--- src/rtl/mux_pkg.sv ---
// Shared types and helpers for the mux_nx1_scan slice.
// MUX_CH_MASK_EN enables the per-channel mask search helper.
package mux_pkg;

    typedef enum logic [1:0] {
        IDLE   = 2'd0,
        MANUAL = 2'd1,
        SCAN   = 2'd2
    } state_e;

    localparam int DWELL_W = 8;
    localparam int MAX_CH  = 64;

`ifdef MUX_CH_MASK_EN
    // Returns {passed_last, index} of the next enabled channel above cur, wrapping through 0.
    function automatic logic [6:0] next_unmasked(
        input logic [MAX_CH-1:0] mask,
        input logic [5:0]        cur,
        input int                n_ch
    );
        logic [6:0] res;
        logic       found;
        int         cand;
        int         idx;
        res   = {1'b0, cur};
        found = 1'b0;
        for (int step = 1; step <= MAX_CH; step++) begin
            cand = int'(cur) + step;
            idx  = (cand >= n_ch) ? cand - n_ch : cand;
            if (!found && step <= n_ch && mask[idx]) begin
                found = 1'b1;
                res   = {(cand >= n_ch), 6'(idx)};
            end
        end
        return res;
    endfunction
`endif

endpackage

--- src/rtl/mux_scan_ctr.sv ---
// Dwell counter and round-robin channel stepping for scan mode, including the wrap pulse.
// MUX_CH_MASK_EN adds skipping of masked channels.
module mux_scan_ctr
    import mux_pkg::*;
#(
    parameter int N_CH  = 4,
    parameter int SEL_W = 2
) (
    input  logic               clk,
    input  logic               rst,
    input  logic               scan_run,
    input  logic               scan_start,
    input  logic [DWELL_W-1:0] dwell,
    input  logic [SEL_W-1:0]   cur_ch,
`ifdef MUX_CH_MASK_EN
    input  logic [N_CH-1:0]    ch_mask,
`endif
    output logic [SEL_W-1:0]   next_ch,
    output logic               ch_ok,
    output logic               wrap
);

    logic [DWELL_W-1:0] cnt_q, cnt_d;
    logic               wrap_q, wrap_d;
    logic [DWELL_W-1:0] last_cnt;
    logic               advance;

    // A dwell of 0 behaves as 1; >= lets a shortened dwell advance at once.
    always_comb begin
        last_cnt = (dwell == '0) ? '0 : dwell - DWELL_W'(1);
        advance  = (cnt_q >= last_cnt);
    end

`ifdef MUX_CH_MASK_EN
    logic       mask_any;
    logic [6:0] first_hit;
    logic [6:0] next_hit;

    always_comb begin
        mask_any  = |ch_mask;
        first_hit = next_unmasked(64'(ch_mask), 6'(N_CH - 1), N_CH);
        next_hit  = next_unmasked(64'(ch_mask), 6'(cur_ch), N_CH);
        next_ch   = cur_ch;
        cnt_d     = cnt_q;
        wrap_d    = 1'b0;
        if (!scan_run) begin
            cnt_d = '0;
        end else if (!mask_any) begin
            next_ch = cur_ch;
        end else if (scan_start) begin
            next_ch = first_hit[SEL_W-1:0];
            cnt_d   = '0;
        end else if (advance) begin
            next_ch = next_hit[SEL_W-1:0];
            wrap_d  = next_hit[6];
            cnt_d   = '0;
        end else begin
            cnt_d = cnt_q + DWELL_W'(1);
        end
        ch_ok = mask_any && ch_mask[next_ch];
    end
`else
    always_comb begin
        next_ch = cur_ch;
        ch_ok   = 1'b1;
        cnt_d   = cnt_q;
        wrap_d  = 1'b0;
        if (!scan_run) begin
            cnt_d = '0;
        end else if (scan_start) begin
            next_ch = '0;
            cnt_d   = '0;
        end else if (advance) begin
            cnt_d = '0;
            if (int'(cur_ch) >= N_CH - 1) begin
                next_ch = '0;
                wrap_d  = 1'b1;
            end else begin
                next_ch = cur_ch + SEL_W'(1);
            end
        end else begin
            cnt_d = cnt_q + DWELL_W'(1);
        end
    end
`endif

    always_ff @(posedge clk) begin
        if (rst) begin
            cnt_q  <= '0;
            wrap_q <= 1'b0;
        end else begin
            cnt_q  <= cnt_d;
            wrap_q <= wrap_d;
        end
    end

    assign wrap = wrap_q;

endmodule

--- src/rtl/mux_nx1_scan.sv ---
// Registered N:1 mux with manual select and round-robin auto-scan modes.
// Define MUX_CH_MASK_EN to add the ch_mask channel-enable input.
module mux_nx1_scan
    import mux_pkg::*;
#(
    parameter  int N_CH   = 4,
    parameter  int DATA_W = 1,
    localparam int SEL_W  = $clog2(N_CH)
) (
    input  logic                     clk,
    input  logic                     rst,
    input  logic                     enable,
    input  logic                     mode,
    input  logic [SEL_W-1:0]         sel,
    input  logic [DWELL_W-1:0]       dwell,
    input  logic [N_CH*DATA_W-1:0]   a,
`ifdef MUX_CH_MASK_EN
    input  logic [N_CH-1:0]          ch_mask,
`endif
    output logic [DATA_W-1:0]        y,
    output logic                     y_valid,
    output logic [SEL_W-1:0]         cur_ch,
    output logic                     wrap
);

    state_e              state_q, state_d;
    logic [DATA_W-1:0]   y_q, y_d;
    logic                y_valid_q, y_valid_d;
    logic [SEL_W-1:0]    cur_ch_q, cur_ch_d;
    logic [SEL_W-1:0]    scan_ch;
    logic                scan_ok;
    logic                sel_ok;

    function automatic logic [DATA_W-1:0] chan_data(
        input logic [N_CH*DATA_W-1:0] bus,
        input logic [SEL_W-1:0]       idx
    );
        logic [DATA_W-1:0] r;
        r = '0;
        for (int k = 0; k < N_CH; k++) begin
            if (int'(idx) == k) r = bus[k*DATA_W +: DATA_W];
        end
        return r;
    endfunction

    always_ff @(posedge clk) begin
        if (rst) state_q <= IDLE;
        else     state_q <= state_d;
    end

    always_comb begin
        state_d = IDLE;
        if (enable) state_d = mode ? SCAN : MANUAL;
    end

    mux_scan_ctr #(
        .N_CH  (N_CH),
        .SEL_W (SEL_W)
    ) u_scan_ctr (
        .clk        (clk),
        .rst        (rst),
        .scan_run   (state_d == SCAN),
        .scan_start (state_q != SCAN),
        .dwell      (dwell),
        .cur_ch     (cur_ch_q),
`ifdef MUX_CH_MASK_EN
        .ch_mask    (ch_mask),
`endif
        .next_ch    (scan_ch),
        .ch_ok      (scan_ok),
        .wrap       (wrap)
    );

    // Outputs are computed for the state being entered at this edge.
    always_comb begin
`ifdef MUX_CH_MASK_EN
        sel_ok = (int'(sel) < N_CH) && ch_mask[sel];
`else
        sel_ok = (int'(sel) < N_CH);
`endif
        y_d       = '0;
        y_valid_d = 1'b0;
        cur_ch_d  = cur_ch_q;
        unique case (state_d)
            MANUAL: begin
                cur_ch_d = sel;
                if (sel_ok) begin
                    y_d       = chan_data(a, sel);
                    y_valid_d = 1'b1;
                end
            end
            SCAN: begin
                cur_ch_d = scan_ch;
                if (scan_ok) begin
                    y_d       = chan_data(a, scan_ch);
                    y_valid_d = 1'b1;
                end
            end
            default: ;
        endcase
    end

    always_ff @(posedge clk) begin
        if (rst) begin
            y_q       <= '0;
            y_valid_q <= 1'b0;
            cur_ch_q  <= '0;
        end else begin
            y_q       <= y_d;
            y_valid_q <= y_valid_d;
            cur_ch_q  <= cur_ch_d;
        end
    end

    assign y       = y_q;
    assign y_valid = y_valid_q;
    assign cur_ch  = cur_ch_q;

endmodule
--- config.mk ---
export PLATFORM = asap7
export DESIGN_NAME = mux_nx1_scan
export DESIGN_NICKNAME = d
export VERILOG_FILES = /design/src/rtl/mux_pkg.sv /design/src/rtl/mux_scan_ctr.sv /design/src/rtl/mux_nx1_scan.sv
export SDC_FILE = /design/constraint.sdc
export NUM_CORES = 1
export LEC_CHECK = 0
export CAP_MARGIN = 20
export CORE_MARGIN = 1
export CORE_UTILIZATION = 32
export CORNER = TC
export CTS_BUF_LIST = BUFx4_ASAP7_75t_R
export DETAILED_ROUTE_END_ITERATION = 12
export DONT_BUFFER_PORTS = 1
export PLACE_DENSITY = 0.45
export SLEW_MARGIN = 20
export SYNTH_ARGS = -nofsm -noshare
export SYNTH_HDL_FRONTEND = slang
export SYNTH_HIERARCHICAL = 1
export SYNTH_MINIMUM_KEEP_SIZE = 0
export SYNTH_SLANG_ARGS = --single-unit
--- constraint.sdc ---
# times in ps, capacitances in fF
create_clock -name clk -period 595 [get_ports clk]
set_input_delay 89.25 -clock clk [delete_from_list [all_inputs] [get_ports clk]]
set_output_delay 89.25 -clock clk [all_outputs]
set_load 0.5 [all_outputs]
==> results.py, run 1 <==
metrics = {
    "die": {
        "pin_count": 23,
        "rows": 26,
        "die_area_um2": 84.9,
        "core_area_um2": 50.4,
        "start_util": 0.331,
        "die_w_um": 9.22,
        "die_h_um": 9.22,
    },
    "clock_tree": {
        "hold_buffers": 0,
        "cts_resized": 0,
        "root_buffer": "BUFx4",
        "path_clk_slew_ps": 20,
        "h-tree-depth": 1,
        "cts_made_buffers": 3,
        "cts_num_sinks": 15,
        "cts_tree": "done",
        "cts_setup_buffers": 0,
        "clock_latency_ps": 50,
        "clock_path_buffers": 2,
    },
    "final_layout": {
        "antenna_cells": 0,
        "syn_to_final_growth_pct": 7.96,
        "final_cell_mix": "INVx1 (25), DFFHQNx1 (15), NAND2x1 (14)",
        "drive_above_1_share": 0.281,
        "final_area_um2": 18.0,
        "fin_nets": 165,
        "nFillCells": 263,
        "postLayoutCoreUtil": 0.357,
        "final_common_cell": "INVx1",
    },
    "sta": {
        "setup_viol": 0,
        "whs_ps": 30.9,
        "setup-tns-final_ps": 0,
        "period_minus_slack_ps": 449,
        "worst_slew_pin_slew_ps": 70.8,
        "hold_violations": 0,
        "fin_skew_ps": 2.74,
        "setup_slack_ps": 146,
        "fin_crit_sh": 0.755,
        "slew_viol_final": 0,
        "slew_headroom": 0.779,
        "rsz0062_at_grt": "no",
        "fmax_mhz": 2230,
    },
    "detailed_routing": {
        "vias_per_cell": 6.20,
        "wire_per_inst_um": 1.59,
        "num_vias": 1228,
        "drc": 0,
        "dr.pass1.iters": 4,
        "routed_wl_um": 314,
        "drtIter0Drc": 21,
        "ant_nets": 0,
    },
    "critical_path": {
        "crit_arrival_ps": 489,
        "crit_fanout": 5,
        "path_class": "reg2reg",
        "startpoint_type": "flip-flop",
        "endpoint_kind": "flip-flop",
        "cp.required_ps": 635,
    },
    "yosys": {
        "yosysWarningCount": 33,
        "syn_area_um2": 16.7,
        "avgSynthCellArea_um2": 0.113,
        "synth_largest_area_cell": "DFFHQNx1",
        "syn_nets": 166,
        "synth_area_leaders": "DFFHQNx1 (26%), NAND2x1 (7.3%), OA211x2 (7.0%)",
        "ys_seq_elements": 15,
        "seq_area_frac_synth": 0.262,
        "synth_top_cell_area_share": 0.262,
        "syn_inst": 148,
        "ys_types": 31,
    },
    "place": {
        "io_buffers": 0,
        "hpwl_um": 255,
        "pre_cts_ws_ps": 97.8,
        "dpl_cell_area_um2": 17.6,
        "gp_congestion": 0.524,
    },
    "grt": {
        "track_usage": 0.0449,
        "m2_usage": 0.0799,
        "grt_pass1_vias": 1190,
        "overflow": 0,
        "gr-usage-m3": 0.0926,
        "grt_pass1_wl_um": 495,
        "grt_max_degree": 10,
        "gr-max-usage-layer": "M3",
        "grt_use_m4": 0.0238,
    },
    "pwr": {
        "powerDensity_nw_per_um2": 3460,
        "power.share.clock": 0.349,
        "p_int_uw": 47.7,
        "p_seq_frac": 0.495,
        "switchingPower_uw": 14.5,
        "p_leak_nw": 14.5,
        "power_frac_comb": 0.156,
        "switching_share": 0.233,
        "peakVddDrop_v": 0.000657,
    },
    "outcome": {
        "status": "completed",
    },
    "hold_path": {
        "hold_path_class": "in2reg",
    },
    "run": {
        "drv_cap": 0,
    },
}
==> per-stage QoR <==
stage	cells	total power, mW
2_1_floorplan	148	0.0420
3_3_place_gp	194	0.0415
3_5_place_dp	194	0.0416
4_1_cts	198	0.0627
5_1_grt	198	0.0640
6_report	198	0.0622
==> kinds of logic after synthesis <==
group	Yosys count	synth area share
xor gates and xnor gates	4	0.0385
and+or+nand+nor	57	0.318
DFF	15	0.262
AOI/OAI and AO/OA	38	0.262
other	1	0.00262
buffers and inverters	31	0.101
adders and majority gates	2	0.0157
==> power by group through the flow <==
stage / registers (mW) / clock network, mW / logic [mW]
after floorplan: 0.0319 / 0 / 0.0101
after global placement: 0.0319 / 0 / 0.00955
after detailed placement: 0.0319 / 0 / 0.00964
after CTS: 0.0308 / 0.0222 / 0.00969
after global routing: 0.0308 / 0.0232 / 0.0101
final: 0.0308 / 0.0217 / 0.00969
==> Yosys cell counts <==
cell,n
INVx1,25
DFFHQNx1,15
NAND2x1,14
AND3x1,11
OA211x2,10
AO21x1,9
OR3x1,9
AND2x2,7
OA21x2,6
OAI21x1,6
OR2x2,4
AOI211x1,3
BUFx2,3
NOR2x1,3
OR5x1,3
XOR2x2,3
BUFx6f,2
MAJx2,2
AND4x1,1
AND4x2,1
AND5x1,1
AO221x2,1
AO32x1,1
AOI21x1,1
BUFx3,1
NOR2x2,1
NOR3x1,1
OA222x2,1
OR4x1,1
TIEHIx1,1
XNOR2x2,1
==> flip-flops by register name (all words and copies together) (netlist names) <==
| register | cells |
|---|---|
| u_scan_ctr/cnt_q | 8 |
| u_scan_ctr/wrap | 1 |
| state_q | 2 |
| y_valid | 1 |
| cur_ch | 2 |
| y | 1 |
==> critical path: stages, from the launching register on <==
cell,delay [ps]
DFFHQNx1,69
INVx1,30
OA211x2,46
OR2x2,24
OR3x1,28
AOI211x1,16
OA211x2,42
AND4x2,37
AO21x1,32
NAND2x1,12
OA211x2,37
OR5x1,49
OAI21x1,13
==> worst paths after layout <==
check / startpoint / end / slack (ps) / cells after the start
worst max-delay path: u_scan_ctr/cnt_q[5] / y / 146 / 12
worst min-delay path: rst / cur_ch[0] / 31 / 1
worst max register to register: u_scan_ctr/cnt_q[5] / y / 146 / 12
worst min register to register: cur_ch[0] / cur_ch[0] / 60 / 1
==> layout make-up <==
class	instances	area [µm²]	area share
Tie cell	1	0.0437	0.00243
Inverter	25	1.09	0.0608
Sequential cell	15	4.37	0.243
Multi-Input combinational cell	101	10.6	0.587
Tap cell	52	1.52	0.0843
Clock buffer	4	0.408	0.0227
==> metal layers <==
metal / vias up / wire length (µm) / share of wire
M1: 505 / - / -
M2: 639 / 112 / 0.36
M3: 67 / 152 / 0.48
M4: 17 / 33 / 0.11
M5: 0 / 17 / 0.054
M6: 0 / 0 / 0
M7: - / 0 / 0
Note: power is estimated with default switching activity, not from simulation.
==> inputs of run 2 (changes only) <==
- PLACE_DENSITY: 0.45 -> 0.47
- clock period: 595 -> 370 ps (I/O delays scaled with it)
==> results.py, run 2 (synthesis results as in run 1) <==
metrics = {
    "detailed_routing": {
        "wire_per_inst_um": 1.47,
        "ant_nets": 0,
        "drc": 0,
        "routed_wl_um": 324,
        "num_vias": 1337,
        "drtIter0Drc": 19,
        "dr.pass1.iters": 2,
        "vias_per_cell": 6.08,
    },
    "die": {
        "die_area_um2": 84.9,
        "core_area_um2": 50.4,
        "die_h_um": 9.22,
        "pin_count": 23,
        "start_util": 0.331,
        "rows": 26,
        "die_w_um": 9.22,
    },
    "sta": {
        "fin_crit_sh": 1.05,
        "worst_slew_pin_slew_ps": 53.7,
        "fin_skew_ps": 2.32,
        "setup_viol": 3,
        "slew_viol_final": 0,
        "whs_ps": 2.71,
        "fmax_mhz": 2580,
        "slew_headroom": 0.832,
        "hold_violations": 0,
        "setup_slack_ps": -17.6,
        "period_minus_slack_ps": 388,
        "rsz0062_at_grt": "yes",
    },
    "final_layout": {
        "fin_nets": 187,
        "antenna_cells": 0,
        "postLayoutCoreUtil": 0.396,
        "regMostFlops": "u_scan_ctr/cnt_q",
        "largest_reg_flops": 8,
        "layoutNonFillerInstCount": 220,
        "drive_above_1_share": 0.387,
        "final_area_um2": 19.9,
        "syn_to_final_growth_pct": 19.7,
        "final_common_cell": "INVx1",
        "final_cell_mix": "INVx1 (25), BUFx3 (20), DFFHQNx1 (15)",
    },
    "place": {
        "hpwl_um": 260,
        "dpl_cell_area_um2": 18.8,
        "gp_congestion": 0.505,
        "io_buffers": 0,
        "placed_cells": 208,
    },
    "grt": {
        "m2_usage": 0.0916,
        "grt_max_degree": 11,
        "grt_pass1_wl_um": 528,
        "track_usage": 0.0464,
        "grt_use_m4": 0.0257,
        "gr-usage-m3": 0.0940,
        "overflow": 0,
        "grt_pass1_vias": 1272,
        "gr-max-usage-layer": "M3",
    },
    "pwr": {
        "powerDensity_nw_per_um2": 5040,
        "p_leak_nw": 18.6,
        "power_frac_comb": 0.172,
        "switchingPower_uw": 26.0,
        "p_int_uw": 74.5,
        "totalPowerFinal_uw": 100,
        "p_seq_frac": 0.492,
        "power.share.clock": 0.336,
        "switching_share": 0.258,
        "peakVddDrop_v": 0.00178,
    },
    "clock_tree": {
        "h-tree-depth": 1,
        "root_buffer": "BUFx4",
        "path_clk_slew_ps": 21,
        "cts_made_buffers": 3,
        "cts_tree": "done",
        "clock_latency_ps": 51,
        "clock_path_buffers": 2,
        "cts_num_sinks": 15,
    },
    "critical_path": {
        "endpoint_kind": "flip-flop",
        "crit_arrival_ps": 429,
        "path_class": "reg2reg",
        "crit_fanout": 5,
        "r2r_start": "u_scan_ctr/cnt_q[5]",
        "startpoint_type": "flip-flop",
        "startpoint": "u_scan_ctr/cnt_q[5]",
        "cp.required_ps": 411,
    },
    "hold_path": {
        "min-delay-start": "mode",
        "hold_path_class": "in2reg",
    },
    "outcome": {
        "status": "finished, violations left",
        "violations": "negative setup slack",
    },
    "run": {
        "drv_cap": 0,
    },
}
[run 2: path summary, 6_finish.rpt]
check        slack (ps)  cells past startpoint    endpoint
max reg2reg         -18                     14           y
max                 -18                     14           y
min                   3                      1  state_q[1]
min reg2reg          63                      1   cur_ch[0]
[run 2: per-layer routing]
layer | routed length [µm] | share of wire
M2 | 129 | 0.40
M3 | 153 | 0.47
M4 | 22 | 0.068
M5 | 19 | 0.059
M6 | 0 | 0
M7 | 0 | 0
[run 2: power by group through the flow]
stage / clock network, mW / registers, mW / logic, mW
2_1_floorplan: 0 / 0.0513 / 0.0163
3_3_place_gp: 0 / 0.0513 / 0.0163
3_5_place_dp: 0 / 0.0513 / 0.0164
4_1_cts: 0.0345 / 0.0494 / 0.0169
5_1_grt: 0.0363 / 0.0494 / 0.0182
6_report: 0.0338 / 0.0494 / 0.0173
[run 2: final cells by class]
type                       instances  area, µm²
clock buffer                       3      0.306
tie                                1     0.0437
clock inverter                     1     0.0875
sequential                        15       4.37
timing repair buffer              22       1.90
fill                             279       30.5
multi-input combinational        101       10.6
tap                               52       1.52
inverter                          25       1.09
[run 2: what timing repair did]
action                                  in CTS  in global routing
gates cloned                                 0                  0
endpoints found under the setup margin       2                  3
gates resized for setup                      0                  1
pin swaps                                    5                  4
hold endpoints to repair                     1                  3
setup buffers                                6                  0
[run 2: per-stage QoR]
stage          worst slack [ps]  setup TNS, ps
6_report                  -17.6          -25.8
5_1_grt                   -29.1          -57.5
4_1_cts                   -19.6          -28.4
3_5_place_dp              -80.4           -182
3_3_place_gp              -74.4           -169
2_1_floorplan             -60.4          -94.6
[run 2: critical path, cell delays in order, from the launching register on]
cell	delay (ps)
DFFHQNx1	56
INVx1	14
BUFx3	23
NOR2x1	11
OR3x1	20
AND3x1	27
OAI21x1	11
OA211x2	44
BUFx3	22
NAND2x1	12
AO221x2	34
INVx1	8
OA211x2	34
OR5x1	45
OAI21x1	14
==> inputs of run 3 (changes only) <==
- SETUP_SLACK_MARGIN: unset -> 15.0
==> results.py, run 3 (synthesis results as in run 1) <==
metrics = {
    "outcome": {
        "status": "finished, violations left",
        "violations": "negative setup slack",
    },
    "clock_tree": {
        "clock_latency_ps": 51,
        "cts_made_buffers": 3,
        "path_clk_slew_ps": 21,
        "cts_num_sinks": 15,
        "cts_tree": "done",
        "h-tree-depth": 1,
        "root_buffer": "BUFx4",
        "clock_path_buffers": 2,
    },
    "final_layout": {
        "postLayoutCoreUtil": 0.396,
        "drive_above_1_share": 0.387,
        "nFillCells": 279,
        "final_cell_mix": "INVx1 (25), BUFx3 (20), DFFHQNx1 (15)",
        "antenna_cells": 0,
        "regMostFlops": "u_scan_ctr/cnt_q",
        "syn_to_final_growth_pct": 19.7,
        "final_common_cell": "INVx1",
        "layoutNonFillerInstCount": 220,
        "largest_reg_flops": 8,
        "fin_nets": 187,
    },
    "hold_path": {
        "hold_depth": 1,
        "hold_path_class": "in2reg",
    },
    "grt": {
        "track_usage": 0.0464,
        "grt_pass1_wl_um": 528,
        "grt_pass1_vias": 1272,
        "overflow": 0,
        "grt_max_degree": 11,
    },
    "place": {
        "hpwl_um": 260,
        "io_buffers": 0,
        "placed_cells": 208,
        "gp_congestion": 0.505,
    },
    "die": {
        "pin_count": 23,
        "core_area_um2": 50.4,
        "die_h_um": 9.22,
        "die_w_um": 9.22,
        "die_area_um2": 84.9,
        "rows": 26,
        "start_util": 0.331,
    },
    "detailed_routing": {
        "drc": 0,
        "ant_nets": 0,
        "dr.pass1.iters": 2,
        "wire_per_inst_um": 1.47,
        "vias_per_cell": 6.10,
        "num_vias": 1341,
        "drtIter0Drc": 19,
        "routed_wl_um": 324,
    },
    "pwr": {
        "powerDensity_nw_per_um2": 5040,
        "totalPowerFinal_uw": 100,
        "p_leak_nw": 18.6,
        "peakVddDrop_v": 0.00178,
    },
    "sta": {
        "hold_violations": 0,
        "fmax_mhz": 2580,
        "setup_viol": 3,
        "setup_slack_ps": -17.6,
        "fin_crit_sh": 1.05,
        "worst_slew_pin_slew_ps": 53.7,
        "fin_skew_ps": 2.32,
        "rsz0062_at_grt": "yes",
        "slew_headroom": 0.832,
        "slew_viol_final": 0,
        "period_minus_slack_ps": 388,
        "setup-tns-final_ps": -25.3,
    },
    "critical_path": {
        "startpoint_type": "flip-flop",
        "cp.required_ps": 411,
        "crit_fanout": 5,
        "path_class": "reg2reg",
        "reg2reg_depth": 14,
        "crit_arrival_ps": 429,
        "endpoint_kind": "flip-flop",
    },
    "run": {
        "drv_cap": 0,
    },
}
run 3: cell counts in the layout (fill, tap and decap cells not counted):
Identical to the previous run, type by type.
run 3: final cells by class:
class / count / area [µm²] / share of cell area
Tap cell: 52 / 1.52 / 0.0760
Sequential cell: 15 / 4.37 / 0.219
Inverter: 25 / 1.09 / 0.0548
Timing Repair Buffer: 22 / 1.90 / 0.0950
Clock buffer: 3 / 0.306 / 0.0154
Tie cell: 1 / 0.0437 / 0.00219
Clock inverter: 1 / 0.0875 / 0.00439
Multi-Input combinational cell: 101 / 10.6 / 0.533
run 3: critical path, cell delays in order, from the launching register on:
cell,delay (ps)
DFFHQNx1,56
INVx1,14
BUFx3,23
NOR2x1,11
OR3x1,20
AND3x1,27
OAI21x1,11
OA211x2,44
BUFx3,22
NAND2x1,12
AO221x2,34
INVx1,8
OA211x2,34
OR5x1,45
OAI21x1,14
run 3: power breakdown:
group	leakage, nW	switching (mW)	internal (mW)
logic	14.8	0.00763	0.00963
clock network	0.460	0.0178	0.0160
registers	3.32	0.000522	0.0489
run 3: final timing paths:
kind,from,end,slack [ps]
worst min register to register,cur_ch[0],cur_ch[0],63
worst min-delay path,mode,state_q[1],3
worst max register to register,u_scan_ctr/cnt_q[5],y,-18
worst max-delay path,u_scan_ctr/cnt_q[5],y,-18
run 3: timing repair:
item	4_1_cts	5_1_grt
hold endpoints to repair	1	3
pin swaps	7	5
setup endpoints to repair	3	3
gates resized for setup	0	1
setup buffers	6	0
run 3: layer usage:
| layer | track usage | routed length (µm) | vias to the layer above |
|---|---|---|---|
| M6 | 0 | 0 | 0 |
| M4 | 0.0257 | 22 | 19 |
| M7 | 0 | 0 | - |
| M3 | 0.0940 | 152 | 64 |
| M1 | - | - | 549 |
| M2 | 0.0916 | 130 | 709 |
| M5 | 0.0139 | 19 | 0 |
run 3: per-stage QoR:
stage | hold WS, ps | instance area (µm²) | setup WS [ps]
floorplan | 51.2 | 16.7 | -60.4
global placement | 52.6 | 18.8 | -74.4
detailed placement | 52.7 | 18.8 | -80.4
CTS | -4.50 | 19.7 | -19.6
global route | 1.13 | 19.9 | -29.1
finish | 2.71 | 19.9 | -17.6
